==> config.mk <==
export PLATFORM = ihp-sg13g2
export DESIGN_NAME = haar_row_synth
export DESIGN_NICKNAME = d
export VERILOG_FILES = /design/src/rtl/haar_row_synth_pkg.sv /design/src/rtl/haar_row_synth_row_line_store.sv /design/src/rtl/haar_row_synth.sv
export SDC_FILE = /design/constraint.sdc
export NUM_CORES = 1
export LEC_CHECK = 0
export BUFFER_PORTS_ARGS = -buffer_cell sg13g2_buf_2
export CORE_UTILIZATION = 45
export DETAILED_ROUTE_END_ITERATION = 8
export PLACE_DENSITY = 0.65
export SLEW_MARGIN = 20
export SYNTH_ARGS = -nofsm -noshare
export SYNTH_HDL_FRONTEND = slang
export SYNTH_SLANG_ARGS = --single-unit
==> constraint.sdc <==
create_clock -name clk -period 2.3 [get_ports clk]
set_input_delay 0.23 -clock clk [delete_from_list [all_inputs] [get_ports clk]]
set_output_delay 0.23 -clock clk [all_outputs]
set_load 0.02 [all_outputs]
==> src/rtl/haar_row_synth_pkg.sv <==
// Shared types, widths and saturation helper for the inverse vertical Haar stage.
package haar_row_synth_pkg;

   localparam int unsigned LENGTH = 8;
   localparam int unsigned PIX_W  = 8;
   localparam int unsigned COEF_W = 9;
   localparam int unsigned ACC_W  = 10;

   typedef logic signed [COEF_W-1:0] coef_d_t;
   typedef logic signed [ACC_W-1:0]  acc_t;
   typedef logic [PIX_W-1:0]         pix_t;

   typedef enum logic {EVEN = 1'b0, ODD = 1'b1} synth_state_t;

   typedef struct packed {
      pix_t pix;
      logic odd;
      logic last;
   } pix_beat_t;

   // Clamp a signed lifting result into the unsigned pixel range.
   function automatic pix_t sat8(input acc_t x);
      if (x[ACC_W-1]) return '0;
      if (|x[ACC_W-2:PIX_W]) return '1;
      return x[PIX_W-1:0];
   endfunction

endpackage

==> src/rtl/haar_row_synth_row_line_store.sv <==
// Simple dual-port line store: one write port, one registered read port, no reset on contents.
module row_line_store #(
   parameter int unsigned DEPTH = 8,
   parameter int unsigned WIDTH = 8,
   parameter int unsigned AW    = 3
) (
   input  logic             clk,
   input  logic             we_i,
   input  logic [AW-1:0]    waddr_i,
   input  logic [WIDTH-1:0] wdata_i,
   input  logic             re_i,
   input  logic [AW-1:0]    raddr_i,
   output logic [WIDTH-1:0] rdata_o
);

   logic [WIDTH-1:0] mem_q [DEPTH];

   always_ff @(posedge clk) begin
      if (we_i) mem_q[waddr_i] <= wdata_i;
      if (re_i) rdata_o <= mem_q[raddr_i];
   end

endmodule

==> src/rtl/haar_row_synth.sv <==
// Inverse vertical Haar stage: streams the even row as pairs arrive, then replays the parked odd row.
module haar_row_synth
   import haar_row_synth_pkg::*;
#(
   parameter int unsigned ROW_LEN = LENGTH
) (
   input  logic       clk,
   input  logic       resetn,
   input  logic       en,
   input  logic       in_valid,
   output logic       in_ready,
   input  logic [7:0] in_s,
   input  coef_d_t    in_d,
   output logic       out_valid,
   input  logic       out_ready,
   output logic [7:0] out_pix,
   output logic       out_odd,
   output logic       out_last
);

   localparam int unsigned CW = $clog2(ROW_LEN);
   localparam logic [CW-1:0] LAST_COL = CW'(ROW_LEN - 1);

   synth_state_t state_q, state_d;
   logic [CW-1:0] col_q, col_d, rd_col_q, rd_col_d;
   logic          rd_vld_q, rd_vld_d, rd_done_q, rd_done_d;
   pix_beat_t     out_q, out_d;
   logic          out_valid_q, out_valid_d;

   acc_t s_x, d_x, half_v, even_v, odd_v;
   pix_t odd_pix, rd_data;
   logic free, hand_off, last_odd_ho, accept, load_odd, rd_issue;

   // Integer S-transform inverse lifting.
   always_comb begin
      s_x     = acc_t'(in_s);
      d_x     = acc_t'(in_d);
      half_v  = d_x >>> 1;
      even_v  = s_x - half_v;
      odd_v   = d_x + even_v;
      odd_pix = sat8(odd_v);
   end

   assign free        = !out_valid_q || out_ready;
   assign hand_off    = out_valid_q && out_ready && en;
   assign last_odd_ho = (state_q == ODD) && out_valid_q && out_ready && out_q.odd && out_q.last;
   assign in_ready    = (state_q == EVEN) ? free : last_odd_ho;
   assign accept      = in_valid && in_ready && en;
   assign load_odd    = (state_q == ODD) && rd_vld_q && free && en;
   // A read only issues when its data can move into the output register next cycle.
   assign rd_issue    = (state_q == ODD) && !rd_done_q && free && (!rd_vld_q || load_odd) && en;

   row_line_store #(
      .DEPTH(ROW_LEN),
      .WIDTH(PIX_W),
      .AW   (CW)
   ) u_store (
      .clk    (clk),
      .we_i   (accept),
      .waddr_i(col_q),
      .wdata_i(odd_pix),
      .re_i   (rd_issue),
      .raddr_i(col_q),
      .rdata_o(rd_data)
   );

   always_comb begin
      state_d     = state_q;
      col_d       = col_q;
      rd_col_d    = rd_col_q;
      rd_vld_d    = rd_vld_q;
      rd_done_d   = rd_done_q;
      out_d       = out_q;
      out_valid_d = out_valid_q;

      if (hand_off) out_valid_d = 1'b0;

      if (load_odd) begin
         out_d       = '{pix: rd_data, odd: 1'b1, last: (rd_col_q == LAST_COL)};
         out_valid_d = 1'b1;
         rd_vld_d    = 1'b0;
      end

      if (rd_issue) begin
         rd_col_d = col_q;
         rd_vld_d = 1'b1;
         if (col_q == LAST_COL) begin
            col_d     = '0;
            rd_done_d = 1'b1;
         end else begin
            col_d = col_q + CW'(1);
         end
      end

      if (last_odd_ho && en) begin
         state_d   = EVEN;
         rd_done_d = 1'b0;
      end

      // An accept may coincide with the final odd hand-off; it then starts the next pair.
      if (accept) begin
         out_d       = '{pix: sat8(even_v), odd: 1'b0, last: (col_q == LAST_COL)};
         out_valid_d = 1'b1;
         if (col_q == LAST_COL) begin
            col_d   = '0;
            state_d = ODD;
         end else begin
            col_d = col_q + CW'(1);
         end
      end
   end

   always_ff @(posedge clk or negedge resetn) begin
      if (!resetn) begin
         state_q     <= EVEN;
         col_q       <= '0;
         rd_col_q    <= '0;
         rd_vld_q    <= 1'b0;
         rd_done_q   <= 1'b0;
         out_q       <= '0;
         out_valid_q <= 1'b0;
      end else begin
         state_q     <= state_d;
         col_q       <= col_d;
         rd_col_q    <= rd_col_d;
         rd_vld_q    <= rd_vld_d;
         rd_done_q   <= rd_done_d;
         out_q       <= out_d;
         out_valid_q <= out_valid_d;
      end
   end

   assign out_valid = out_valid_q;
   assign out_pix   = out_q.pix;
   assign out_odd   = out_q.odd;
   assign out_last  = out_q.last;

endmodule
Word-level counts from Yosys, hierarchy flattened:

Memory sizes are Yosys's and may differ from the RTL's. A register that Yosys moved wholly into a read port is not among the register bits.
Cells that the tools add are included.

* flip-flop bits (word level): 20
* bits in latches: 0
* RAM bits: 64
* bits in read-only memories: 0
* memories kept: 1

Memories
* u_store.mem_q: depth 8, bits a word 8, read ports 1, clocked after memory_dff 1, write ports 1, RTL line haar_row_synth_row_line_store.sv:16 `logic [WIDTH-1:0] mem_q [DEPTH];`

* $add $sub $neg: 3
* multiply operators: 0
* divide/modulo/power cells: 0
* order comparisons: 0
* equal/unequal tests: 2
* shift operators: 0
* mux-type cells: 35
* bitwise gates (word level): 0
* reductions and logical operators: 28

Operators with widths (count)
* 8-bit two-way mux: 8
* 1-bit two-way mux: 22
* 10-bit two-way mux: 2
* 1-bit logical AND: 16
* 9-bit by 10-bit adder with 10-bit output: 1
* 2-bit nonzero test: 5
* 9-bit by 8-bit subtractor with 10-bit output: 1
* 3-bit two-way mux: 3
* 3-bit == test, second input constant: 2
* 3-bit by 1-bit adder with 3-bit output, second input constant: 1
* 1-bit zero test: 3
* 3-bit nonzero test: 1
* 1-bit logical OR: 2
* 2-bit AND reduction: 1

Longest topological paths before layout:

Gate-level depths: netlist of run 1.

* word-level depth: 13
* depth in mapped cells: 15

By module:

Synthesis of run 1 repeated with hierarchy kept, for this count alone.

* cell total of the unflattened synthesis: 458
* area, all modules: 9476.2 um^2

Modules (own cells, without submodules)
* row_line_store: times used 1, cells each 209, area each 6123.6 um^2, seq. area each 3527.2 um^2
* haar_row_synth: times used 1, cells each 249, area each 3352.6 um^2, seq. area each 979.8 um^2

Worst setup path after synthesis of run 1:

Ideal clock, no wire load.

* path type: input port to flip-flop
* start: input port in_s[1]
* end: memory u_store.mem_q[0][0]
* library setup time: 119 ps
* data arrival time: 2147 ps
* data required time: 2181 ps
* setup slack: 34 ps
* cell stages on the path: 15
* path through: buf_16 -> nand2b_2 -> a221oi_1 -> o21ai_1 -> buf_4 -> xnor2_1 -> a221oi_1 -> nand3_1 -> buf_4 -> a221oi_1 -> a21o_1 -> buf_8 -> buf_16 -> a221oi_1 -> a21o_1

* cells in the longest elaborated chain, start to end: 6
* elaborated cells on any way between the ends: 8

Ends and longest elaborated chain
* from (decl): RTL line haar_row_synth.sv:12 `input logic [7:0] in_s,`
* 9-bit by 8-bit subtractor with 10-bit output (*): RTL line haar_row_synth.sv:39 `even_v = s_x - half_v;`
* 9-bit by 10-bit adder with 10-bit output (*): RTL line haar_row_synth.sv:40 `odd_v = d_x + even_v;`
* 1-bit two-way mux (2 in a row): RTL line haar_row_synth_pkg.sv:24 `if (|x[ACC_W-2:PIX_W]) return '1;`
* 8-bit two-way mux: RTL line haar_row_synth_pkg.sv:25 `return x[PIX_W-1:0];`
* 8-bit two-way mux (*): RTL line haar_row_synth_pkg.sv:24
* to (decl): RTL line haar_row_synth_row_line_store.sv:16

Mark *: on every way between the ends. The rest lies on a longest branch, timed or not. The select of a mux whose other input is x is not followed.

Final worst setup path of run 1:

* start: input port in_s[1]
* end: memory u_store.mem_q[7][4]

The elaborated chain is that of the path after synthesis.

==> results of run 1 <==
==> per-layer routing <==
metal	share of wire	global-route usage	wire length [um]
Metal2	0.54	0.2024	10870
Metal3	0.43	0.1235	8562
Metal4	0.026	0.001797	527
Metal5	0	0	0
==> sequential cells by signal, indices dropped and copies added (netlist names) <==
name / flops
out_valid: 1
rd_vld_q: 1
col_q: 3
out_last: 1
out_odd: 1
rd_done_q: 1
u_store.mem_q: 64
out_pix: 8
state_q: 1
rd_col_q: 3
u_store.rdata_o: 8
==> worst max-delay path, stage by stage <==
cell,delay [ps]
buf_2,60
nand2b_2,120
a221oi_1,200
o21ai_1,140
buf_1,140
mux2_2,180
nor2_2,130
mux2_1,200
a221oi_1,120
buf_1,170
and2_1,140
buf_1,190
a221oi_1,120
a21o_1,130
==> layout make-up <==
class	instances	area, sq um
clock buffer	17	749.3
multi-input combinational	498	5102
inverter	18	103.4
fill	1249	10460
timing repair buffer	110	898.1
clock inverter	4	21.77
sequential	92	4507
tie	72	522.5
==> through the flow <==
step	setup slack, ps	util	area, sq um	TNS [ps]	std cells
after global routing	19.67	0.5324	11900	0	811
after floorplan	34.18	-	10930	0	735
after global placement	-5.056	0.4979	11130	-17.57	790
after CTS	226.5	0.5324	11900	0	811
final	207.5	0.5324	11900	0	811
after detailed placement	-77.73	0.4979	11130	-1462	790
==> power groups by stage <==
stage / Combinational, uW / Sequential (uW) / Clock (uW)
floorplan: 1290 / 3310 / 0
global placement: 1700 / 3340 / 0
detailed placement: 1740 / 3370 / 0
CTS: 1750 / 3350 / 1540
global route: 1960 / 3400 / 1600
finish: 1740 / 3350 / 1520
==> how the worst max path moves through the flow <==
| stage | start | slack, ps | endpoint | cells past startpoint |
|---|---|---|---|---|
| finish | in_s[1] | 210 | u_store.mem_q[7][4]$_DFFE_PP_ | 14 |
| global route | in_s[1] | 20 | u_store.mem_q[7][4]$_DFFE_PP_ | 14 |
| CTS | in_s[1] | 230 | u_store.mem_q[4][0]$_DFFE_PP_ | 14 |
| detailed placement | in_s[1] | -80 | u_store.mem_q[3][4]$_DFFE_PP_ | 14 |
| global placement | in_s[1] | -5 | u_store.mem_q[5][5]$_DFFE_PP_ | 14 |
| floorplan | in_s[1] | 30 | u_store.mem_q[0][0]$_DFFE_PP_ | 15 |
==> layout by cell type (no fill, tap or decap), types with 5 or more instances in the layout <==
master    count
and2_1       15
nand2b_1     32
dfrbpq_1     92
inv_1        21
o21ai_1      90
nor3_1        7
mux2_1       32
buf_16       16
a21oi_1      35
nor2_1       43
nand2_2       6
buf_2        38
a21o_1       27
nor2b_1       9
tiehi        72
nand3_1      18
nand2_1      84
a221oi_1     29
buf_1        69
xnor2_1      14
a22oi_1      21
xor2_1        5
==> cells by family after synthesis <==
kind of cell / Yosys count / synth area share
compound gates: 204 / 0.2069
other cells: 1 / 0.0006969
xor+xnor: 19 / 0.02648
buf+inv: 73 / 0.07666
flops: 92 / 0.4328
simple gates: 242 / 0.1988
mux: 33 / 0.05767
==> flow_summary.rst, run 1 <==
.. list-table::
   :header-rows: 1

   * - Metric
     - Value
   * - Root Buffer Master
     - buf_8
   * - Part of the total power dissipated in sequential elements
     - 0.506
   * - Final setup fails
     - 0
   * - Endpoint type of the worst setup path
     - register
   * - Inserted Clock Buffers
     - 17
   * - Clock network fraction of design power
     - 0.230
   * - Number of remaining DRC errors
     - 0
   * - Share of total power in combinational logic
     - 0.264
   * - Number of different library cells in the post-synthesis netlist
     - 40
   * - Synthesized area per cell
     - 15.68 sq um
   * - Max-capacitance violation count
     - 0
   * - Row count
     - 39
   * - Period minus WS final
     - 2092 ps
   * - Worst flop-to-flop path endpoint
     - u_store.mem_q[6][1]$_DFFE_PP_
   * - Post-CTS Hold Buffers
     - 0
   * - Length in cells of the worst reg-to-reg path
     - 7
   * - Leakage component of the power
     - 0.7222 uW
   * - Global placement routability congestion
     - 0.4679
   * - Number of antenna violations at the first check in global routing
     - 0
   * - Final hold slack
     - about 150 ps
   * - Post-detail-place hpwl
     - 15.47 mm
   * - Port Buf Inserts
     - 33
   * - Number of top-level pins
     - 34
   * - Sum of overflow across all layers after global routing
     - 0
   * - Pins over their fanout limit
     - 1
   * - Portion of the post-synthesis area used by sequential elements
     - 0.4328
   * - Initial drt markers
     - slightly above 300
   * - Unrepaired setup endpoints after global routing
     - false
   * - Synthesized instance count
     - 664
   * - Required time worst endpoint
     - about 2500 ps
   * - Relative slew margins
     - 0.8194
   * - Final hold viol count
     - 0
   * - Final worst path period share
     - 0.9098
   * - Most frequently used cell type in the post-synthesis netlist
     - dfrbpq_1
   * - Worst clock skew
     - 5.141 ps
   * - Post-cts repair resize count
     - 0
   * - Final Total Pwr
     - 6609 uW
   * - Post-synthesis instance area
     - around 10000 sq um
   * - Total Wirelength
     - 19.96 mm
   * - Crit path kind
     - in -> reg
   * - Tapcell Cnt
     - 0
   * - Number of nets with antenna violations after routing
     - 0
   * - Skew-Pair Late Insertion Delay
     - roughly 300 ps
   * - Post-CTS Repair Setup Buffers
     - 0
   * - Via count of the first global-routing pass
     - a little over 5k
   * - Worst min-delay path class
     - in -> async
   * - Die Area
     - 35020 sq um
   * - Failing checks
     - max-fanout violations
   * - Worst vdd rail ir drop
     - 0.009449 V
   * - Pin count of the biggest net entering global routing
     - 17
   * - Switching component of the power
     - 1720 uW
   * - Layout net count
     - 831
   * - Flip-flop and latch count after synthesis
     - between 90 and 100
   * - Proportion of netlist area held by the largest area contributor
     - 0.4328
   * - Status
     - finished, violations left
   * - Ys flop type
     - dfrbpq_1
   * - Deepest level of the CTS H-tree
     - 4
   * - Crit path max fanout
     - 8
   * - Starting density of the core
     - 0.4658
   * - Synthesis Warnings
     - 1
   * - Proportion of total power due to net switching
     - 0.2603
   * - Die height
     - 187.1 um
   * - Leading area contributor after synthesis
     - dfrbpq_1
   * - First-pass GRT wire length
     - 32.52 mm
   * - Measured slew at the worst slew-check pin
     - 452.7 ps
   * - Max Fclk
     - roughly 480 MHz
   * - Total Routing Usage GR
     - 0.07985
   * - Leading post-synthesis cells by instance count
     - dfrbpq_1 (92), o21ai_1 (90), nand2_1 (84), nor2_1 (43), a21oi_1 (35)
   * - Proportion of layout cells with a drive suffix above 1
     - 0.08878
   * - CORE AREA
     - 22360 sq um
   * - Final routed wire length divided by cell count
     - ~25 um
   * - Power density over the cells
     - 555.2 nW/um^2
   * - Vias per cell
     - 6.205
   * - Synth-to-Final Area Change
     - 14.30%
   * - Pre-Repair DR Iteration Count
     - 4
   * - Sort of element at the start of the critical path
     - input port
   * - Startpoint of the lowest-slack register-to-register path
     - out_valid$_DFFE_PN0P_
   * - TritonCTS sink count
     - 92
   * - Total count of max-transition violations in the final report
     - 0
   * - CTS tree
     - done
   * - Internal power component
     - 4889 uW
   * - Routed via count
     - 5032
   * - R2R setup slack
     - 550 ps
   * - Inserted Diodes
     - 0
   * - Max Root-Sink Buffers
     - 2
   * - Clock-pin slew on the worst setup and hold paths
     - ~30 ps
   * - Horiz. Die Dim
     - 187.1 um
   * - Area contributors post-synth
     - dfrbpq_1 (43%), o21ai_1 (7.8%), nand2_1 (5.9%)
   * - CP arrival
     - between 2000 and 2500 ps
Note: power is estimated with default switching activity, not from simulation.
==> inputs of run 2 (changes only) <==
--- a/config.mk
+++ b/config.mk
@@ -6,10 +6,12 @@
 export NUM_CORES = 1
 export LEC_CHECK = 0
 export BUFFER_PORTS_ARGS = -buffer_cell sg13g2_buf_2
+export CAP_MARGIN = 0
 export CORE_UTILIZATION = 45
 export DETAILED_ROUTE_END_ITERATION = 8
-export PLACE_DENSITY = 0.65
+export PLACE_DENSITY = 0.66
 export SLEW_MARGIN = 20
 export SYNTH_ARGS = -nofsm -noshare
 export SYNTH_HDL_FRONTEND = slang
+export SYNTH_HIERARCHICAL = 1
 export SYNTH_SLANG_ARGS = --single-unit
==> run 2 against run 1 <==
The run still ends with max-fanout violations unresolved. Sequential cell count unchanged. Combinational power up 5%. Sequential power up 4%. Synthesized area down 9.0%.
==> flow_summary.rst, run 2 <==
.. list-table::
   :header-rows: 1

   * - Metric
     - Value
   * - Status
     - finished, violations left
   * - Failing checks
     - max-fanout violations
   * - Unrepaired setup endpoints after global routing
     - true
   * - Root Buffer Master
     - buf_8
   * - Flip-flop and latch count after synthesis
     - 92 (unchanged)
   * - Number of top-level pins
     - 34 (unchanged)
   * - Total Routing Usage GR
     - 0.06798 (-0.01187)
   * - Final routed wire length divided by cell count
     - 26.95 um (+9.5%)
   * - Max Root-Sink Buffers
     - 2 (unchanged)
   * - Most common cell after layout, fill and taps aside
     - mux2_1
   * - Portion of the post-synthesis area used by sequential elements
     - 0.4756 (+0.04282)
   * - Ys flop type
     - dfrbpq_1
   * - Length in cells of the worst reg-to-reg path
     - 7 (unchanged)
   * - Worst min-delay path class
     - in -> async
   * - Inserted Clock Buffers
     - 17 (unchanged)
   * - Inserted Diodes
     - 0 (unchanged)
   * - Clock-pin slew on the worst setup and hold paths
     - 30 ps (about the same)
   * - Routed length on Metal3
     - 6.988 mm (-18%)
   * - Metal2 WL
     - 9.062 mm (-17%)
   * - Number of antenna violations at the first check in global routing
     - 0 (unchanged)
   * - Pin count of the biggest net entering global routing
     - 17 (unchanged)
   * - Final setup fails
     - 0 (unchanged)
   * - Die Area
     - 32440 sq um (-7.4%)
   * - Number of remaining DRC errors
     - 0 (unchanged)
   * - Synth-to-Final Area Change
     - 16.81%
   * - Post-detail-place hpwl
     - 12.30 mm (-20%)
   * - Area contributors post-synth
     - dfrbpq_1 (48%), mux2_1 (22%), mux4_1 (3.2%)
   * - Non-Filler Instances
     - 606 (-25%)
   * - Vias per cell
     - 6.297 (+1.5%)
   * - CTS tree
     - done
   * - Routed via count
     - 3816 (-24%)
   * - Synthesis Warnings
     - 4 (+3)
   * - Relative slew margins
     - 0.8470 (+0.02752)
   * - Worst vdd rail ir drop
     - 0.006686 V (-29%)
   * - Worst clock skew
     - 4.204 ps (-0.9371 ps)
   * - Final worst path period share
     - 0.9272 (+0.01746)
   * - Skew-Pair Late Insertion Delay
     - 290 ps (about the same)
   * - Largest register by flop count
     - u_store/mem_q
   * - Crit path kind
     - in -> reg
   * - Power density over the cells
     - 616.5 nW/um^2 (+11%)
   * - Port Buf Inserts
     - 33 (unchanged)
   * - Die height
     - 180.1 um (-3.7%)
   * - Required time worst endpoint
     - 2470 ps (about the same)
   * - Most used cells in the layout excluding fill and tap cells
     - mux2_1 (114), dfrbpq_1 (92), tiehi (72)
   * - Global placement routability congestion
     - 0.4822 (+3.1%)
   * - Horiz. Die Dim
     - 180.1 um (-3.7%)
   * - Initial drt markers
     - 257 (-16%)
   * - Leading post-synthesis cells by instance count
     - mux2_1 (114), dfrbpq_1 (92), a21oi_1 (31), nor2_1 (23), nand2_1 (20)
   * - Fraction of the core area covered by cells at the end of the flow
     - 0.5334 (+0.001021)
   * - Max-capacitance violation count
     - 0 (unchanged)
   * - Measured slew at the worst slew-check pin
     - 383.7 ps (-68.99 ps)
   * - Number of different library cells in the post-synthesis netlist
     - 34 (-15%)
   * - Total count of max-transition violations in the final report
     - 0 (unchanged)
   * - Sum of overflow across all layers after global routing
     - 0 (unchanged)
   * - Fillers
     - 1125 (-9.9%)
   * - Number of flip-flops under the largest register name
     - 64 (unchanged)
   * - Setup Total Neg Slack
     - 0 ps (unchanged)
   * - Endpoint type of the worst setup path
     - register
   * - Post-synthesis instance area
     - 9477 sq um (-9.0%)
   * - Leakage component of the power
     - 0.6773 uW (-6.2%)
   * - Sort of element at the start of the critical path
     - input port
   * - Number of nets with antenna violations after routing
     - 0 (unchanged)
   * - Via count of the first global-routing pass
     - 3946 (-24%)
   * - Most frequently used cell type in the post-synthesis netlist
     - mux2_1
   * - Synthesized instance count
     - 458 (-31%)
   * - Metal4 routed WL
     - 280 um (-47%)
   * - Cells after DPL
     - 585 (-26%)
   * - CP arrival
     - 2300 ps (+30 ps)
   * - Tapcell Cnt
     - 0 (unchanged)
   * - Crit path max fanout
     - 8 (unchanged)
   * - Proportion of netlist area held by the largest area contributor
     - 0.4756 (+0.04282)
   * - Starting density of the core
     - 0.4566 (-0.009122)
   * - Synthesized area per cell
     - 20.69 sq um (+32%)
   * - Multi-input logic area
     - 4509 sq um (-12%)
   * - Pins over their fanout limit
     - 1 (unchanged)
   * - Post-CTS Repair Setup Buffers
     - 0 (unchanged)
   * - TritonCTS sink count
     - 92 (unchanged)
   * - Total Wirelength
     - 16.33 mm (-18%)
   * - Layout net count
     - 626 (-25%)
   * - CORE AREA
     - 20750 sq um (-7.2%)
   * - Final hold viol count
     - 0 (unchanged)
   * - Pre-Repair DR Iteration Count
     - 4 (unchanged)
   * - Deepest level of the CTS H-tree
     - 4 (unchanged)
   * - Proportion of layout cells with a drive suffix above 1
     - 0.1155 (+0.02673)
   * - Post-cts repair resize count
     - 0 (unchanged)
   * - Row count
     - 38 (-2.6%)
   * - Leading area contributor after synthesis
     - dfrbpq_1
   * - Register area
     - 4507 sq um (unchanged)
   * - Max Fclk
     - 468.9 MHz (-1.9%)
   * - Period minus WS final
     - 2133 ps (+40.15 ps)
   * - First-pass GRT wire length
     - 25.94 mm (-20%)
   * - Post-CTS Hold Buffers
     - 0 (unchanged)
[run 2: logic make-up after synthesis]
family | share of synthesized area
AO/OA/AOI/OAI | 0.08880
XOR/XNOR | 0.03523
buffers and inverters | 0.04787
flip-flops | 0.4756
multiplexers | 0.2547
other | 0.0007659
AND/OR/NAND/NOR | 0.09707
[run 2: where the power goes]
group | internal (uW) | total [uW] | switching, uW
combinational | 1070 | 1830 | 756
clock | 1040 | 1530 | 482
sequential | 3200 | 3470 | 271
total | 5320 | 6820 | 1510
[run 2: layout make-up]
cell class	count	area share
Clock inverter	4	0.001967
Sequential cell	92	0.4071
Timing Repair Buffer	71	0.05917
Tie cell	72	0.04721
Multi-Input combinational cell	331	0.4073
Inverter	19	0.009507
Clock buffer	17	0.06769
[run 2: worst max-delay path, stage by stage]
cell and delay (ps):
buf_2 110, nand2b_1 120, a221oi_1 230, o21ai_1 130, buf_1 100, nand3_1 60
a21oi_1 150, or2_1 170, a221oi_1 190, nand3b_1 140, a221oi_1 90, buf_2 120
a21oi_1 280, mux2_1 180
[run 2: stage by stage]
| step | worst slack [ps] | hold slack, ps | power [uW] | area [sq um] |
|---|---|---|---|---|
| after global routing | -14.99 | 164.1 | 7117 | 11070 |
| after CTS | 206.1 | 167.6 | 6858 | 11070 |
| final | 167.4 | 178.1 | 6825 | 11070 |
| after detailed placement | -92.99 | 309.1 | 5307 | 10300 |
| after global placement | -10.72 | 300.0 | 5252 | 10300 |
| after floorplan | 151.3 | 292.2 | 4951 | 9992 |
[run 2: final timing paths]
path                                                    start                             to  slack (ps)
worst min-delay path                                   resetn        rd_col_q[2]$_DFFE_PN0P_         180
min in group clk                                     in_valid          out_valid$_DFFE_PN0P_         200
worst max-delay path                                  in_d[2]  u_store/mem_q[7][3]$_DFFE_PP_         170
max in group asynchronous                              resetn         out_pix[6]$_DFFE_PN0P_        1560
worst min register to register  u_store/mem_q[2][1]$_DFFE_PP_  u_store/mem_q[2][1]$_DFFE_PP_         320
worst max register to register          out_valid$_DFFE_PN0P_  u_store/mem_q[2][3]$_DFFE_PP_         400
[run 2: metal layers]
metal   vias to the layer above  GRT usage  part of all wire
Metal5                        -          0                 0
Metal4                        2  0.0006860             0.017
Metal3                       69     0.1028              0.43
Metal2                     1789     0.1770              0.55
Metal1                     1956          -                 -
==> inputs of run 3 (changes only) <==
--- a/config.mk
+++ b/config.mk
@@ -7,9 +7,10 @@
 export LEC_CHECK = 0
 export BUFFER_PORTS_ARGS = -buffer_cell sg13g2_buf_2
 export CAP_MARGIN = 0
-export CORE_UTILIZATION = 45
+export CORE_UTILIZATION = 55
 export DETAILED_ROUTE_END_ITERATION = 8
-export PLACE_DENSITY = 0.66
+export PLACE_DENSITY = 0.78
+export REMOVE_ABC_BUFFERS = 1
 export SLEW_MARGIN = 20
 export SYNTH_ARGS = -nofsm -noshare
 export SYNTH_HDL_FRONTEND = slang
==> run 3 against run 2 <==
The run still ends with max-fanout violations unresolved. Die area decreased by 15%. Non-clock buffer count increased by 12. Fmax increased by 0.55%. Critical path depth increased by 1. Cell area decreased by 2.4%. Via count increased by 0.52%. Register-to-register slack improved by 70 ps. Largest cell class unchanged. Largest power group unchanged.
==> flow_summary.rst, run 3 (same netlist as run 2, synthesis figures left out) <==
.. list-table::
   :header-rows: 1

   * - Metric
     - Value
   * - Horiz. Die Dim
     - 166.3 um (-7.7%)
   * - Sum of overflow across all layers after global routing
     - 0 (unchanged)
   * - Synth-to-Final Area Change
     - 14.00%
   * - Max Root-Sink Buffers
     - 2 (unchanged)
   * - Worst vdd rail ir drop
     - 0.008034 V (+20%)
   * - Via count of the first global-routing pass
     - 3838 (-2.7%)
   * - Number of top-level pins
     - 34 (unchanged)
   * - Relative slew margins
     - 0.8390 (-0.007918)
   * - Number of remaining DRC errors
     - 0 (unchanged)
   * - Post-route standard cell area excluding fillers
     - 10800 sq um (-2.4%)
   * - Proportion of layout cells with a drive suffix above 1
     - 0.1165 (+0.0009933)
   * - TritonCTS sink count
     - 92 (unchanged)
   * - Routed via count
     - 3836 (+0.52%)
   * - Metal4 routed WL
     - 543 um (+94%)
   * - Die height
     - 166.3 um (-7.7%)
   * - Port Buf Inserts
     - 33 (unchanged)
   * - Row count
     - 34 (-11%)
   * - Failing checks
     - max-fanout violations
   * - Leakage component of the power
     - 0.4489 uW (-34%)
   * - Measured slew at the worst slew-check pin
     - 403.6 ps (+19.85 ps)
   * - Starting density of the core
     - 0.5648 (+0.1081)
   * - Crit. Startpoint
     - in_s[0]
   * - DP Worst Slack
     - -202.5 ps (-109.5 ps)
   * - Largest register by flop count
     - u_store/mem_q
   * - Final routed wire length divided by cell count
     - 25.40 um (-5.8%)
   * - CTS tree
     - done
   * - Max-capacitance violation count
     - 0 (unchanged)
   * - Period minus WS final
     - 2121 ps (-11.61 ps)
   * - Startpoint of the lowest-slack register-to-register path
     - out_valid$_DFFE_PN0P_
   * - Worst clock skew
     - 3.761 ps (-0.4425 ps)
   * - CORE AREA
     - 16780 sq um (-19%)
   * - Unrepaired setup endpoints after global routing
     - false
   * - Pin count of the biggest net entering global routing
     - 17 (unchanged)
   * - Final worst path period share
     - 0.9222 (-0.005047)
   * - Power density over the cells
     - 575.3 nW/um^2 (-6.7%)
   * - Endpoint type of the worst setup path
     - register
   * - Pins over their fanout limit
     - 1 (unchanged)
   * - Vias per cell
     - 6.207 (-1.4%)
   * - Final setup fails
     - 0 (unchanged)
   * - Final Total Pwr
     - 6215 uW (-8.9%)
   * - Metal2 WL
     - 8.460 mm (-6.6%)
   * - Clock-pin slew on the worst setup and hold paths
     - 30 ps (about the same)
   * - Inserted Diodes
     - 0 (unchanged)
   * - Required time worst endpoint
     - 2520 ps (+50 ps)
   * - Total Wirelength
     - 15.70 mm (-3.9%)
   * - Number of flip-flops under the largest register name
     - 64 (unchanged)
   * - Total count of max-transition violations in the final report
     - 0 (unchanged)
   * - Die Area
     - 27640 sq um (-15%)
   * - Tapcell Cnt
     - 0 (unchanged)
   * - Number of nets with antenna violations after routing
     - 0 (unchanged)
   * - CP arrival
     - 2340 ps (+40 ps)
   * - Post-detail-place hpwl
     - 12.04 mm (-2.1%)
   * - Root Buffer Master
     - buf_4
   * - Inserted Clock Buffers
     - 17 (unchanged)
   * - Placed cell area
     - 10380 sq um (+0.79%)
   * - Post-CTS Hold Buffers
     - 0 (unchanged)
   * - Layout net count
     - 638 (+1.9%)
   * - First-pass GRT wire length
     - 25.14 mm (-3.1%)
   * - Max Fclk
     - 471.5 MHz (+0.55%)
   * - Worst min-delay path class
     - in -> async
   * - Crit path kind
     - in -> reg
   * - Most common cell after layout, fill and taps aside
     - mux2_1
   * - Routed length on Metal3
     - 6.617 mm (-5.3%)
   * - Deepest level of the CTS H-tree
     - 4 (unchanged)
   * - Initial drt markers
     - 266 (+3.5%)
   * - Final hold slack
     - 112.1 ps (-65.97 ps)
   * - Sort of element at the start of the critical path
     - input port
   * - Status
     - finished, violations left
   * - Number of antenna violations at the first check in global routing
     - 0 (unchanged)
   * - Global placement routability congestion
     - 0.4901 (+1.6%)
   * - Final setup slack of the worst path
     - 179.0 ps (+11.61 ps)
   * - Final hold viol count
     - 0 (unchanged)
   * - Pre-Repair DR Iteration Count
     - 4 (unchanged)
   * - Skew-Pair Late Insertion Delay
     - 330 ps (+40 ps)
   * - Total Routing Usage GR
     - 0.07832 (+0.01034)
   * - Crit path max fanout
     - 8 (unchanged)
   * - Most used cells in the layout excluding fill and tap cells
     - mux2_1 (114), dfrbpq_1 (92), tiehi (72)
==> run 3: cell types whose count changed in the layout (fill, tap and decap cells not counted) <==
cell,delta
buf_1,+10
buf_2,+2
buf_4,+1
buf_16,-16
buf_8,+15
==> run 3: final timing paths <==
| path | cells after the start | to | slack [ps] |
|---|---|---|---|
| max in group asynchronous | 3 | rd_col_q[1]$_DFFE_PN0P_ | 1640 |
| min in group clk | 4 | rd_done_q$_DFFE_PN0P_ | 170 |
| worst min-delay path | 1 | out_pix[5]$_DFFE_PN0P_ | 110 |
| worst max register to register | 7 | u_store/mem_q[1][3]$_DFFE_PP_ | 470 |
| worst min register to register | 2 | out_odd$_DFFE_PN0P_ | 310 |
| worst max-delay path | 15 | u_store/mem_q[0][4]$_DFFE_PP_ | 180 |
==> run 3: layout make-up <==
| type | count | area (sq um) |
|---|---|---|
| clock buffers | 17 | 391.9 |
| tie cells | 72 | 522.5 |
| repair buffers | 83 | 745.7 |
| inverters | 19 | 105.2 |
| multi-input cells | 331 | 4509 |
| clock inverters | 4 | 21.77 |
| flip-flops and latches | 92 | 4507 |
| fillers | 768 | 5977 |
==> run 3: routing by layer <==
metal | vias up | global-route usage | share of wire
Metal1 | 1985 | - | -
Metal2 | 1750 | 0.2067 | 0.54
Metal3 | 99 | 0.1164 | 0.42
Metal4 | 2 | 0.0009822 | 0.035
Metal5 | - | 0 | 0.0048
==> run 3: timing repair <==
| action | in CTS | in global routing |
|---|---|---|
| setup buffers | 0 | 1 |
| endpoints found under the setup margin | 0 | 56 |
| gates resized for setup | 0 | 0 |
| hold endpoints to repair | 0 | 0 |
==> run 3: worst max-delay path, stage by stage <==
cell      delay, ps
buf_2            60
nand2b_1        130
a21oi_1         160
a21oi_1         110
o21ai_1         160
nand4_1         250
a21oi_2         140
buf_1           150
a22oi_1          90
a221oi_1        210
a22oi_1         120
buf_2           140
a21oi_1         130
buf_2           150
mux2_1          110
==> run 3: power breakdown <==
group / switching, uW / total, uW / internal, uW
registers: 269 / 3460 / 3190
logic: 754 / 1830 / 1080
clock network: 387 / 916 / 529
==> run 3: stage by stage <==
stage / TNS [ps] / util / instances
after global routing: 0 / 0.6438 / 618
after CTS: 0 / 0.6433 / 617
after floorplan: 0 / - / 514
final: 0 / 0.6438 / 618
after global placement: -5145 / 0.6186 / 596
after detailed placement: -8999 / 0.6186 / 596
